<file path="config.mk">
export PLATFORM = asap7
export DESIGN_NAME = ext_val_update_ctrl
export DESIGN_NICKNAME = d
export VERILOG_FILES = /design/src/rtl/ext_val_update_ctrl.sv
export SDC_FILE = /design/constraint.sdc
export NUM_CORES = 1
export LEC_CHECK = 0
export CAP_MARGIN = 10
export CELL_PAD_IN_SITES_DETAIL_PLACEMENT = 2
export CELL_PAD_IN_SITES_GLOBAL_PLACEMENT = 2
export CORE_MARGIN = 1
export CORE_UTILIZATION = 35
export CORNER = BC
export DETAILED_ROUTE_END_ITERATION = 6
export DONT_BUFFER_PORTS = 1
export HOLD_SLACK_MARGIN = 5.0
export PLACE_DENSITY_LB_ADDON = 0.1
export SYNTH_ARGS = -nofsm -noshare
export SYNTH_HDL_FRONTEND = slang
export SYNTH_SLANG_ARGS = --single-unit
</file>
<file path="constraint.sdc">
# times in ps, capacitances in fF
create_clock -name clk -period 250 [get_ports clk]
set_input_delay 62.5 -clock clk [delete_from_list [all_inputs] [get_ports clk]]
set_output_delay 62.5 -clock clk [all_outputs]
set_load 0.5 [all_outputs]
</file>
<file path="src/rtl/ext_val_update_ctrl.sv">
// Read-modify-write sequencer for the flow extreme-value feature cache; clears the cache on reset.
// Build option EXT_VAL_VEC_HIST_EN: the vector becomes an oldest-out byte-shift size history.
module ext_val_update_ctrl #(
   parameter int unsigned ADDR_W = 12,
   parameter int unsigned VEC_W  = 160
) (
   input  logic                clk,
   input  logic                rst_n,
   input  logic                pkt_v,
   output logic                pkt_rdy,
   input  logic [ADDR_W-1:0]   pkt_flow_id,
   input  logic [7:0]          pkt_size,
   input  logic [7:0]          pkt_arit,
   input  logic                pkt_first,
   output logic                rd_mem,
   output logic [ADDR_W-1:0]   rd_addr,
   input  logic [7:0]          c_max_pkt_size,
   input  logic [7:0]          c_min_pkt_size,
   input  logic [7:0]          c_max_pkt_arit,
   input  logic [7:0]          c_min_pkt_arit,
   input  logic [VEC_W-1:0]    c_vec_feature,
   input  logic                c_rd_data_v,
   output logic [ADDR_W-1:0]   wr_addr,
   output logic [VEC_W+31:0]   wr_data,
   output logic                wea,
   output logic                upd_v,
   output logic [ADDR_W-1:0]   upd_flow_id,
   output logic [VEC_W+31:0]   upd_data,
   output logic                init_done,
   output logic                err_sync
);

   localparam int unsigned WordW = VEC_W + 32;
   localparam logic [ADDR_W:0] ClrEnd = {1'b1, {ADDR_W{1'b0}}};

   typedef enum logic {StInit, StRun} state_e;

   state_e              state_q, state_d;
   logic [ADDR_W:0]     clr_cnt_q, clr_cnt_d;
   logic                wea_q, wea_d;
   logic [ADDR_W-1:0]   wr_addr_q, wr_addr_d;
   logic [WordW-1:0]    wr_data_q, wr_data_d;
   logic                err_q, err_d;

   logic                s1_v_q, s2_v_q;
   logic [ADDR_W-1:0]   s1_flow_q, s2_flow_q;
   logic [7:0]          s1_size_q, s2_size_q;
   logic [7:0]          s1_arit_q, s2_arit_q;
   logic                s1_first_q, s2_first_q;

   logic                run;
   logic                hazard;
   logic                accept;
   logic [7:0]          mx_size, mn_size, mx_arit, mn_arit;
   logic [VEC_W-1:0]    vec_new;
   logic [WordW-1:0]    merge_word;

   assign run = (state_q == StRun);

   // The write register doubles as stage S3, so its address covers the third hazard slot.
   assign hazard = (s1_v_q && (s1_flow_q == pkt_flow_id)) ||
                   (s2_v_q && (s2_flow_q == pkt_flow_id)) ||
                   (wea_q && run && (wr_addr_q == pkt_flow_id));

   assign pkt_rdy = run & ~hazard;
   assign accept  = pkt_v & pkt_rdy;
   assign rd_mem  = accept;
   assign rd_addr = accept ? pkt_flow_id : '0;

   always_comb begin
      mx_size = s2_size_q;
      mn_size = s2_size_q;
      mx_arit = 8'h00;
      mn_arit = 8'hFF;
      vec_new = '0;
      if (s2_first_q) begin
`ifdef EXT_VAL_VEC_HIST_EN
         vec_new = VEC_W'(s2_size_q);
`else
         vec_new = '0;
`endif
      end else begin
         mx_size = (c_max_pkt_size > s2_size_q) ? c_max_pkt_size : s2_size_q;
         mn_size = (c_min_pkt_size < s2_size_q) ? c_min_pkt_size : s2_size_q;
         mx_arit = (c_max_pkt_arit > s2_arit_q) ? c_max_pkt_arit : s2_arit_q;
         mn_arit = (c_min_pkt_arit < s2_arit_q) ? c_min_pkt_arit : s2_arit_q;
`ifdef EXT_VAL_VEC_HIST_EN
         vec_new = (c_vec_feature << 8) | VEC_W'(s2_size_q);
`else
         vec_new = c_vec_feature;
`endif
      end
   end

   assign merge_word = {vec_new, mx_size, mn_size, mx_arit, mn_arit};

   always_comb begin
      state_d   = state_q;
      clr_cnt_d = clr_cnt_q;
      wea_d     = 1'b0;
      wr_addr_d = '0;
      wr_data_d = '0;
      unique case (state_q)
         StInit: begin
            if (clr_cnt_q == ClrEnd) begin
               state_d = StRun;
            end else begin
               wea_d     = 1'b1;
               wr_addr_d = clr_cnt_q[ADDR_W-1:0];
               clr_cnt_d = clr_cnt_q + 1'b1;
            end
         end
         StRun: begin
            wea_d     = s2_v_q;
            wr_addr_d = s2_flow_q;
            wr_data_d = merge_word;
         end
      endcase
   end

   // Merge still proceeds on a misaligned read; the flag only records it.
   assign err_d = err_q | (s2_v_q != c_rd_data_v);

   always_ff @(posedge clk or negedge rst_n) begin
      if (!rst_n) begin
         state_q   <= StInit;
         clr_cnt_q <= '0;
         wea_q     <= 1'b0;
         wr_addr_q <= '0;
         wr_data_q <= '0;
         err_q     <= 1'b0;
      end else begin
         state_q   <= state_d;
         clr_cnt_q <= clr_cnt_d;
         wea_q     <= wea_d;
         wr_addr_q <= wr_addr_d;
         wr_data_q <= wr_data_d;
         err_q     <= err_d;
      end
   end

   always_ff @(posedge clk or negedge rst_n) begin
      if (!rst_n) begin
         s1_v_q     <= 1'b0;
         s1_flow_q  <= '0;
         s1_size_q  <= '0;
         s1_arit_q  <= '0;
         s1_first_q <= 1'b0;
         s2_v_q     <= 1'b0;
         s2_flow_q  <= '0;
         s2_size_q  <= '0;
         s2_arit_q  <= '0;
         s2_first_q <= 1'b0;
      end else begin
         s1_v_q     <= accept;
         s1_flow_q  <= pkt_flow_id;
         s1_size_q  <= pkt_size;
         s1_arit_q  <= pkt_arit;
         s1_first_q <= pkt_first;
         s2_v_q     <= s1_v_q;
         s2_flow_q  <= s1_flow_q;
         s2_size_q  <= s1_size_q;
         s2_arit_q  <= s1_arit_q;
         s2_first_q <= s1_first_q;
      end
   end

   assign wea         = wea_q;
   assign wr_addr     = wr_addr_q;
   assign wr_data     = wr_data_q;
   assign upd_v       = wea_q & run;
   assign upd_flow_id = wr_addr_q;
   assign upd_data    = wr_data_q;
   assign init_done   = run;
   assign err_sync    = err_q;

endmodule

</file>
==> run summary, run 1 <==
outcome -> finished with violations
violated checks -> negative setup slack
dpl hpwl -> 3.87 mm
top cell type's share of synthesized area -> 56.6%
number of CTS-inserted buffers -> 17
worst setup margin -> -50.4 ps
Initial Util -> 35.4%
Seq pwr share -> 38.1%
sequential area share after synthesis -> 56.6%
core region area -> 530 um^2
unrepaired setup endpoints after global routing -> true
Setup Crit Path Kind -> register to output port
Clock Skew -> 5.76 ps
PwrDens -> 12,100 nW/um^2
worst-case clock buffer depth -> 3
crit share post-route -> 120%
DRC -> 0
Power, Total -> 2.74 mW
Final Cell Area -> 226 um^2
Hold Path Class -> input port to async pin
total number of yosys warnings -> 1
1st-pass router iterations -> 4
Pint -> 1.91 mW
grt ovf -> 0
first-pass GRT wire length -> 7.85 mm
area leader, netlist -> DFFASRHQNx1
Async SR Flop Fraction -> 100%
Worst Path Max Fanout -> 7
Critical Path AT -> 238 ps
post-layout util -> 42.6%
endpoints failing setup -> 14
startpoint types -> register
synth cell count leaders -> 280 x DFFASRHQNx1, 275 x INVx1, 257 x BUFx2, 179 x AND3x1, 26 x OA211x2
die width -> 25.2 um
Post-DRT Antenna Nets -> 0
largest net degree at the start of global routing -> 151
Mapped Cells -> 1,280
Die Y -> 25.2 um
synth top area cells -> DFFASRHQNx1 57%, BUFx2 10%, AND3x1 8.3%
Initial DRC Count -> 265
min cycle time layout -> 300 ps
Nets -> 1,983
Netlist cell types -> 38
H-tree Lvls -> 1
via count -> 13.2k
All-Layer GR Usage -> 10.0%
wire per inst -> 2.92 um
Fmax -> 3330 MHz
top-count cell post-synth -> DFFASRHQNx1
insertion delay to the later sink of the worst-skew pair -> 66 ps
sw frac -> 30.2%
I/O Pins -> 651
Antenna Cells -> 0
Clk network pwr share -> 50.1%
area grow syn2layout -> 20.5%
via-per-instance ratio -> 6.83
Clock Sinks -> 280
die area -> 633 um^2
standard-cell rows -> 85
Worst Tran Pin Value -> 301 ps
RePlAce Congestion -> 0.575
fill count -> 3,236
CTS Root Cell -> BUFx8
#FFs+latches synth -> 280
clock slew at reported path FFs -> 15 ps
Sw Pwr -> 829 uW
dpl cell area -> 187 um^2
logic gate share of total power -> 11.8%
Max-Cap Viols -> 0
Rel. slew slack -> 6.08%
share of cells above drive strength 1 -> 33.7%
Leak -> 101 nW
CTS tree -> done
Mapped Area -> 188 um^2
Avg Inst Size Synth -> 0.147 um^2
Peak VDD IR -> 5.37 mV
drt total wl -> 5.66 mm
ys flop type -> DFFASRHQNx1
final hold violations -> 0
number of global-route vias before repair -> 12.2k
Crit path required time -> 188 ps
max-slew violation count -> 0
Critical Path Sink Type -> output port
IO Port Bufs -> 0
## sequential cells by signal (all words and copies together), names as in the netlist
| register | count |
|---|---|
| s2_arit_q | 8 |
| upd_flow_id | 12 |
| s1_arit_q | 8 |
| s1_v_q | 1 |
| s2_size_q | 8 |
| s1_flow_q | 12 |
| wea | 1 |
| s2_flow_q | 12 |
| upd_data | 192 |
| s2_v_q | 1 |
| s1_first_q | 1 |
| s2_first_q | 1 |
| init_done | 1 |
| clr_cnt_q | 13 |
| s1_size_q | 8 |
| err_sync | 1 |
## power groups by stage
| stage | Combinational, mW | Sequential [mW] | Clock, mW |
|---|---|---|---|
| global route | 0.342 | 1.05 | 1.44 |
| floorplan | 0.183 | 1.06 | 0 |
| CTS | 0.270 | 1.05 | 1.40 |
| detailed placement | 0.185 | 1.07 | 0 |
| finish | 0.324 | 1.05 | 1.37 |
| global placement | 0.184 | 1.07 | 0 |
## final cells by class
type                            count  area (um^2)  share of cell area (%)
Clock inverter                      5        0.773                   0.342
Tie cell                          280         12.2                    5.42
Clock buffer                       23         6.42                    2.84
Tap cell                          170         4.96                    2.19
Sequential cell                   280          106                    46.9
Multi-Input combinational cell    459         49.8                    22.0
Inverter                          275         12.1                    5.33
Timing Repair Buffer              445         33.7                    14.9
## path summary, 6_finish.rpt
check / slack (ps) / cells past startpoint / end / start
worst max-delay path: -50 / 5 / pkt_rdy / upd_flow_id[11]
max in group asynchronous: 115 / 2 / upd_data[142] / rst_n
worst max register to register: 23 / 5 / upd_data[84] / init_done
worst min register to register: 30 / 1 / s2_first_q / s1_first_q
worst min-delay path: 7 / 1 / s1_flow_q[11] / rst_n
min in group clk: 9 / 2 / upd_data[98] / c_vec_feature[66]
## worst max-delay path, cell delays in order (launching register included)
cell and delay (ps):
DFFASRHQNx1 47, XNOR2x2 27, OR4x1 27, OR4x1 26
OA21x2 25, AND2x2 18
## timing repair
item / 4_1_cts / 5_1_grt
setup buffers: 4 / 2
endpoints found under the setup margin: 14 / 15
cloned: 2 / 0
hold buffers: 304 / 114
pin swaps: 15 / 0
hold endpoints to repair: 343 / 80
## metrics by stage
| stage | setup TNS, ps | setup slack, ps | cells | hold slack, ps |
|---|---|---|---|---|
| after floorplan | 0 | 0.182 | 1559 | 30.8 |
| after global placement | -27.5 | -3.74 | 1482 | 30.9 |
| after detailed placement | -24.7 | -3.59 | 1482 | 31.4 |
| after CTS | -681 | -50.6 | 1820 | -9.61 |
| after global routing | -830 | -61.8 | 1937 | 5.79 |
| final | -670 | -50.4 | 1937 | 6.89 |
## layout by cell type (no fill, tap or decap), types with 3 or more instances in the layout
master,n
OR5x1,3
OA211x2,26
AOI21x1,14
BUFx8,4
NAND2x1,11
OA21x2,12
BUFx2,417
AO221x1,7
AO211x2,5
OAI22x1,4
OR4x1,14
NOR2x1,17
DFFASRHQNx1,280
XNOR2x2,19
XOR2x2,22
AO22x1,3
OAI21x1,10
BUFx6f,6
AND3x1,179
AND2x2,24
MAJx2,4
AOI22x1,8
BUFx3,19
AOI211x1,14
TIEHIx1,280
XNOR2x1,3
OR2x2,3
BUFx16f,14
INVx1,274
NOR3x1,3
OR3x1,14
AND4x1,20
BUFx12,6
AO21x1,12
## layer usage
layer  routed length, um  part of all wire (%)  GRT usage [%]
M2                  1960                    35           20.5
M3                  2610                    46           19.3
M4                   666                    12           5.25
M5                   389                   6.9           4.23
M6                    31                  0.55          0.541
M7                     0                     0              0
## kinds of logic (layout without fill, tap and decap cells)
family	Yosys count	in the layout	synth area share, %
flip-flops	280	280	56.6
XOR/XNOR	44	44	3.78
buffers and inverters	542	748	17.0
AND/OR/NAND/NOR	288	288	13.9
adder cells (fa/ha/maj)	4	4	0.280
other	1	280	0.0233
AO/OA/AOI/OAI	121	123	8.50
(Power assumes the default switching activity.)
==> inputs of run 2 (changes only) <==
--- a/config.mk
+++ b/config.mk
@@ -14,7 +14,7 @@
 export DETAILED_ROUTE_END_ITERATION = 6
 export DONT_BUFFER_PORTS = 1
 export HOLD_SLACK_MARGIN = 5.0
-export PLACE_DENSITY_LB_ADDON = 0.1
+export PLACE_DENSITY = 0.85
 export SYNTH_ARGS = -nofsm -noshare
 export SYNTH_HDL_FRONTEND = slang
 export SYNTH_SLANG_ARGS = --single-unit
==> run 2 against run 1 <==
Die area unchanged. Sequential share of layout area increased by 0.34 points. Largest power group unchanged. Sequential cell count unchanged. Routed wire length increased by 25%. Worst hold slack got worse by 1.5 ps. Count of clock-buffer cells in the layout increased by 1. Clock skew increased by 0.26 ps. Combinational power increased by 2%. The run still ends with negative setup slack unresolved. Maximum frequency decreased by 0.63%.
==> run summary, run 2 (synthesis gave the netlist of run 1 again) <==
outcome -> finished with violations
violated checks -> negative setup slack
Reg area -> 106 um^2
number of CTS-inserted buffers -> 16
I/O Pins -> 651
worst-case clock buffer depth -> 3
max reg flops -> 192
RePlAce Congestion -> 0.643
Max-Cap Viols -> 0
RR Startpoint -> init_done
unrepaired setup endpoints after global routing -> true
crit share post-route -> 121%
pre-CTS setup slack -> -5.81 ps
via count -> 14.3k
post-cts resize count -> 0
Die Y -> 25.2 um
footprint of the multi-input gates -> 49.8 um^2
Max stage delay on crit path -> 47 ps
kind of cell adding the most delay to the critical path -> simple AND/OR/NAND/NOR gates
WP depth -> 5
Clock Sinks -> 280
Nets -> 1,972
startpoint types -> register
post-layout util -> 42.3%
grt ovf -> 0
die area -> 633 um^2
Initial DRC Count -> 456
clock slew at reported path FFs -> 15 ps
Critical path buffers and inverters -> 0
via-per-instance ratio -> 7.40
crit path to -> rd_addr[2]
most common cell after layout, fill and taps aside -> BUFx2
Post-DRT Antenna Nets -> 0
drt total wl -> 7.05 mm
CTS Root Cell -> BUFx8
CTS tree -> done
Leak -> 98.8 nW
PwrDens -> 11,800 nW/um^2
core region area -> 530 um^2
endpoints failing setup -> 14
share of cells above drive strength 1 -> 33.3%
IO Port Bufs -> 0
Hold Path Class -> input port to async pin
min cycle time layout -> 302 ps
Max stage delay cell, worst path -> DFFASRHQNx1
worst setup path startpoint -> upd_flow_id[4]
DRC -> 0
reg2reg path depth -> 4
Worst Tran Pin Value -> 314 ps
register-to-register path setup slack -> 5 ps
area grow syn2layout -> 19.6%
TNS Setup -> -713 ps
crit-path cells -> XNOR2x2 > OR4x1 > OR4x1 > OA21x2 > AND4x1
insertion delay to the later sink of the worst-skew pair -> 65 ps
CP most frequent cell -> OR4x1
Fmax -> 3310 MHz
capture point of the worst reg-to-reg path -> upd_data[160]
Critical Path AT -> 240 ps
All-Layer GR Usage -> 12.2%
Crit path required time -> 188 ps
Setup Crit Path Kind -> register to output port
1st-pass router iterations -> 4
max-slew violation count -> 0
Initial Util -> 35.4%
Rel. slew slack -> 1.83%
Worst Path Max Fanout -> 7
commonest non-fill, non-tap cells in the layout -> 411 x BUFx2, 280 x DFFASRHQNx1, 280 x TIEHIx1, 274 x INVx1, 179 x AND3x1
wire per inst -> 3.66 um
Clock Skew -> 6.02 ps
standard-cell rows -> 85
Peak VDD IR -> 4.72 mV
Power, Total -> 2.64 mW
Critical Path Sink Type -> output port
final hold violations -> 0
H-tree Lvls -> 1
Antenna Cells -> 0
largest net degree at the start of global routing -> 179
dpl hpwl -> 4.42 mm
number of global-route vias before repair -> 12.5k
first-pass GRT wire length -> 9.27 mm
worst setup margin -> -52.3 ps
die width -> 25.2 um
fill count -> 3,156
run 2: changes by cell type in the layout (fill, tap and decap cells not counted), sizes merged:
| cell | previous run | this run |
|---|---|---|
| INV | 279 | 277 |
| BUF | 468 | 459 |
run 2: timing repair:
action | in CTS | in global routing
endpoints found under the setup margin | 14 | 14
hold buffers | 305 | 102
hold endpoints to repair | 268 | 95
pin swaps | 11 | 0
setup buffers | 3 | 1
cloned | 2 | 0
run 2: worst reg2reg max path: stages (launching register included):
cell and delay [ps]:
DFFASRHQNx1 56, INVx3 21, BUFx6f 22, AND3x1 112
BUFx2 17
run 2: per-stage QoR:
| stage | hold WS [ps] | instances | area [um^2] |
|---|---|---|---|
| floorplan | 30.8 | 1559 | 200 |
| global placement | 30.9 | 1485 | 187 |
| detailed placement | 31.3 | 1485 | 187 |
| CTS | -9.00 | 1822 | 216 |
| global route | 4.35 | 1926 | 224 |
| finish | 5.43 | 1926 | 224 |
run 2: layout make-up:
class | count | area share [%]
inverters | 275 | 5.37
repair buffers | 435 | 14.6
clock inverters | 3 | 0.247
multi-input cells | 459 | 22.2
well taps | 170 | 2.21
flip-flops and latches | 280 | 47.3
clock buffers | 24 | 2.62
tie cells | 280 | 5.46
run 2: metal layers:
metal	routed length, um	track usage (%)
M2	2040	22.9
M3	3350	24.4
M4	1170	7.97
M5	441	4.20
M6	46	0.866
M7	1	0
run 2: how the worst min path moves through the flow:
stage | from | endpoint | slack [ps] | cells after the start
global placement | s1_size_q[3] | s2_size_q[3] | 31 | 1
global route | pkt_v | s1_v_q | 4 | 2
CTS | c_vec_feature[114] | upd_data[146] | -9 | 1
detailed placement | s1_arit_q[3] | s2_arit_q[3] | 31 | 1
finish | rst_n | upd_data[100] | 5 | 1
floorplan | s1_arit_q[0] | s2_arit_q[0] | 31 | 1
run 2: power breakdown:
group          switching [mW]  internal, mW  total (mW)
Sequential             0.0205          1.03        1.05
Combinational           0.188         0.144       0.332
Clock                   0.607         0.659        1.27
==> inputs of run 3 (changes only) <==
--- a/config.mk
+++ b/config.mk
@@ -18,3 +18,4 @@
 export SYNTH_ARGS = -nofsm -noshare
 export SYNTH_HDL_FRONTEND = slang
 export SYNTH_SLANG_ARGS = --single-unit
+export TNS_END_PERCENT = 1
==> run 3 against run 2 <==
The flow still finishes with violations (negative setup slack). Routed wire length decreased by 0.38%. First-iteration DRC count down 1.5%. Critical path depth did not move. Critical endpoint is now rd_addr[1].
==> run summary, run 3 (synthesis gave the netlist of run 1 again) <==
CTS tree -> done
Initial DRC Count -> 449
final hold violations -> 0
DRC -> 0
commonest non-fill, non-tap cells in the layout -> 411 x BUFx2, 280 x DFFASRHQNx1, 280 x TIEHIx1, 274 x INVx1, 179 x AND3x1
H-tree Lvls -> 1
die area -> 633 um^2
Post-DRT Antenna Nets -> 0
routed wl M4 -> 1.16 mm
Worst Path Max Fanout -> 7
1st-pass router iterations -> 4
die width -> 25.2 um
first-pass GRT wire length -> 9.29 mm
most common cell after layout, fill and taps aside -> BUFx2
endpoints failing setup -> 14
RePlAce Congestion -> 0.643
Critical Path Sink Type -> output port
M2 WL -> 2.06 mm
Nets -> 1,970
Die Y -> 25.2 um
logic gate share of total power -> 12.5%
sw frac -> 30.8%
via-per-instance ratio -> 7.44
startpoint types -> register
Seq pwr share -> 39.6%
I/O Pins -> 651
area grow syn2layout -> 19.5%
Clock Sinks -> 280
Sw Pwr -> 815 uW
Pint -> 1.83 mW
min cycle time layout -> 302 ps
insertion delay to the later sink of the worst-skew pair -> 64 ps
Power, Total -> 2.64 mW
via count -> 14.3k
share of cells above drive strength 1 -> 33.2%
dpl hpwl -> 4.42 mm
Initial Util -> 35.4%
Clock Skew -> 4.89 ps
CTS Root Cell -> BUFx8
hold slack -> 8.71 ps
standard-cell rows -> 85
drt total wl -> 7.02 mm
Worst Tran Pin Value -> 257 ps
Antenna Cells -> 0
number of global-route vias before repair -> 12.6k
Peak VDD IR -> 4.68 mV
largest net degree at the start of global routing -> 179
All-Layer GR Usage -> 12.2%
Leak -> 98.6 nW
grt ovf -> 0
Hold Path Class -> input port to register
outcome -> finished with violations
Crit path required time -> 188 ps
max reg flops -> 192
Critical Path AT -> 239 ps
routed wl M3 -> 3.30 mm
violated checks -> negative setup slack
number of CTS-inserted buffers -> 16
Max-Cap Viols -> 0
IO Port Bufs -> 0
PwrDens -> 11,800 nW/um^2
worst-case clock buffer depth -> 3
worst setup margin -> -51.6 ps
Clk network pwr share -> 47.9%
core region area -> 530 um^2
max-slew violation count -> 0
crit share post-route -> 121%
Fmax -> 3320 MHz
Rel. slew slack -> 19.8%
unrepaired setup endpoints after global routing -> true
wire per inst -> 3.65 um
Setup Crit Path Kind -> register to output port
clock slew at reported path FFs -> 16 ps
==> run 3: changes by cell type in the layout (fill, tap and decap cells not counted) <==
cell | previous run | this run
BUFx3 | 22 | 20
==> run 3: power groups by stage <==
| stage | clock network, mW | registers, mW | logic [mW] |
|---|---|---|---|
| after floorplan | 0 | 1.06 | 0.183 |
| after global placement | 0 | 1.07 | 0.182 |
| after detailed placement | 0 | 1.07 | 0.185 |
| after CTS | 1.27 | 1.05 | 0.263 |
| after global routing | 1.32 | 1.05 | 0.344 |
| final | 1.27 | 1.05 | 0.330 |
==> run 3: area by class of cell <==
type | count | area, um^2
well taps | 170 | 4.96
flip-flops and latches | 280 | 106
repair buffers | 433 | 32.6
tie cells | 280 | 12.2
inverters | 275 | 12.1
clock inverters | 3 | 0.554
multi-input cells | 459 | 49.8
fillers | 3152 | 306
clock buffers | 24 | 5.89
==> run 3: layer usage <==
metal	global-route usage, %	part of all wire, %	vias up
M6	0.728	0.64	9
M7	0	0.071	-
M4	8.12	17	465
M2	23.0	29	7847
M5	4.23	6.5	33
M3	24.3	47	1528
M1	-	-	4437
==> run 3: path summary, 6_finish.rpt <==
path	start	end	slack, ps	depth (start not counted)
max	upd_flow_id[4]	rd_addr[1]	-52	5
min	c_vec_feature[159]	upd_data[191]	9	2
max reg2reg	init_done	upd_data[158]	7	4
min reg2reg	s1_arit_q[2]	s2_arit_q[2]	29	1
max in group asynchronous	rst_n	wea	149	3
min in group asynchronous	rst_n	upd_data[94]	13	1
==> run 3: per-stage QoR <==
step / cell area [um^2] / setup TNS [ps] / instances / worst slack [ps] / utilization, %
floorplan: 200 / 0 / 1559 / 0.182 / -
global placement: 187 / -17.4 / 1485 / -2.11 / 35.3
detailed placement: 187 / -62.0 / 1485 / -5.81 / 35.3
CTS: 216 / -694 / 1821 / -51.3 / 40.8
global route: 224 / -796 / 1924 / -58.0 / 42.3
finish: 224 / -704 / 1924 / -51.6 / 42.3
==> run 3: critical path, stage by stage (launching register included) <==
cell and delay [ps]:
DFFASRHQNx1 47, XNOR2x2 28, OR4x1 27, OR4x1 27
OA21x2 25, AND4x1 18
==> run 3: timing repair <==
item,4_1_cts,5_1_grt
setup buffers,2,0
pin swaps,11,1
setup endpoints to repair,14,14
hold buffers,305,102
cloned,2,0
endpoints found under the hold margin,268,112
gates resized for setup,0,0
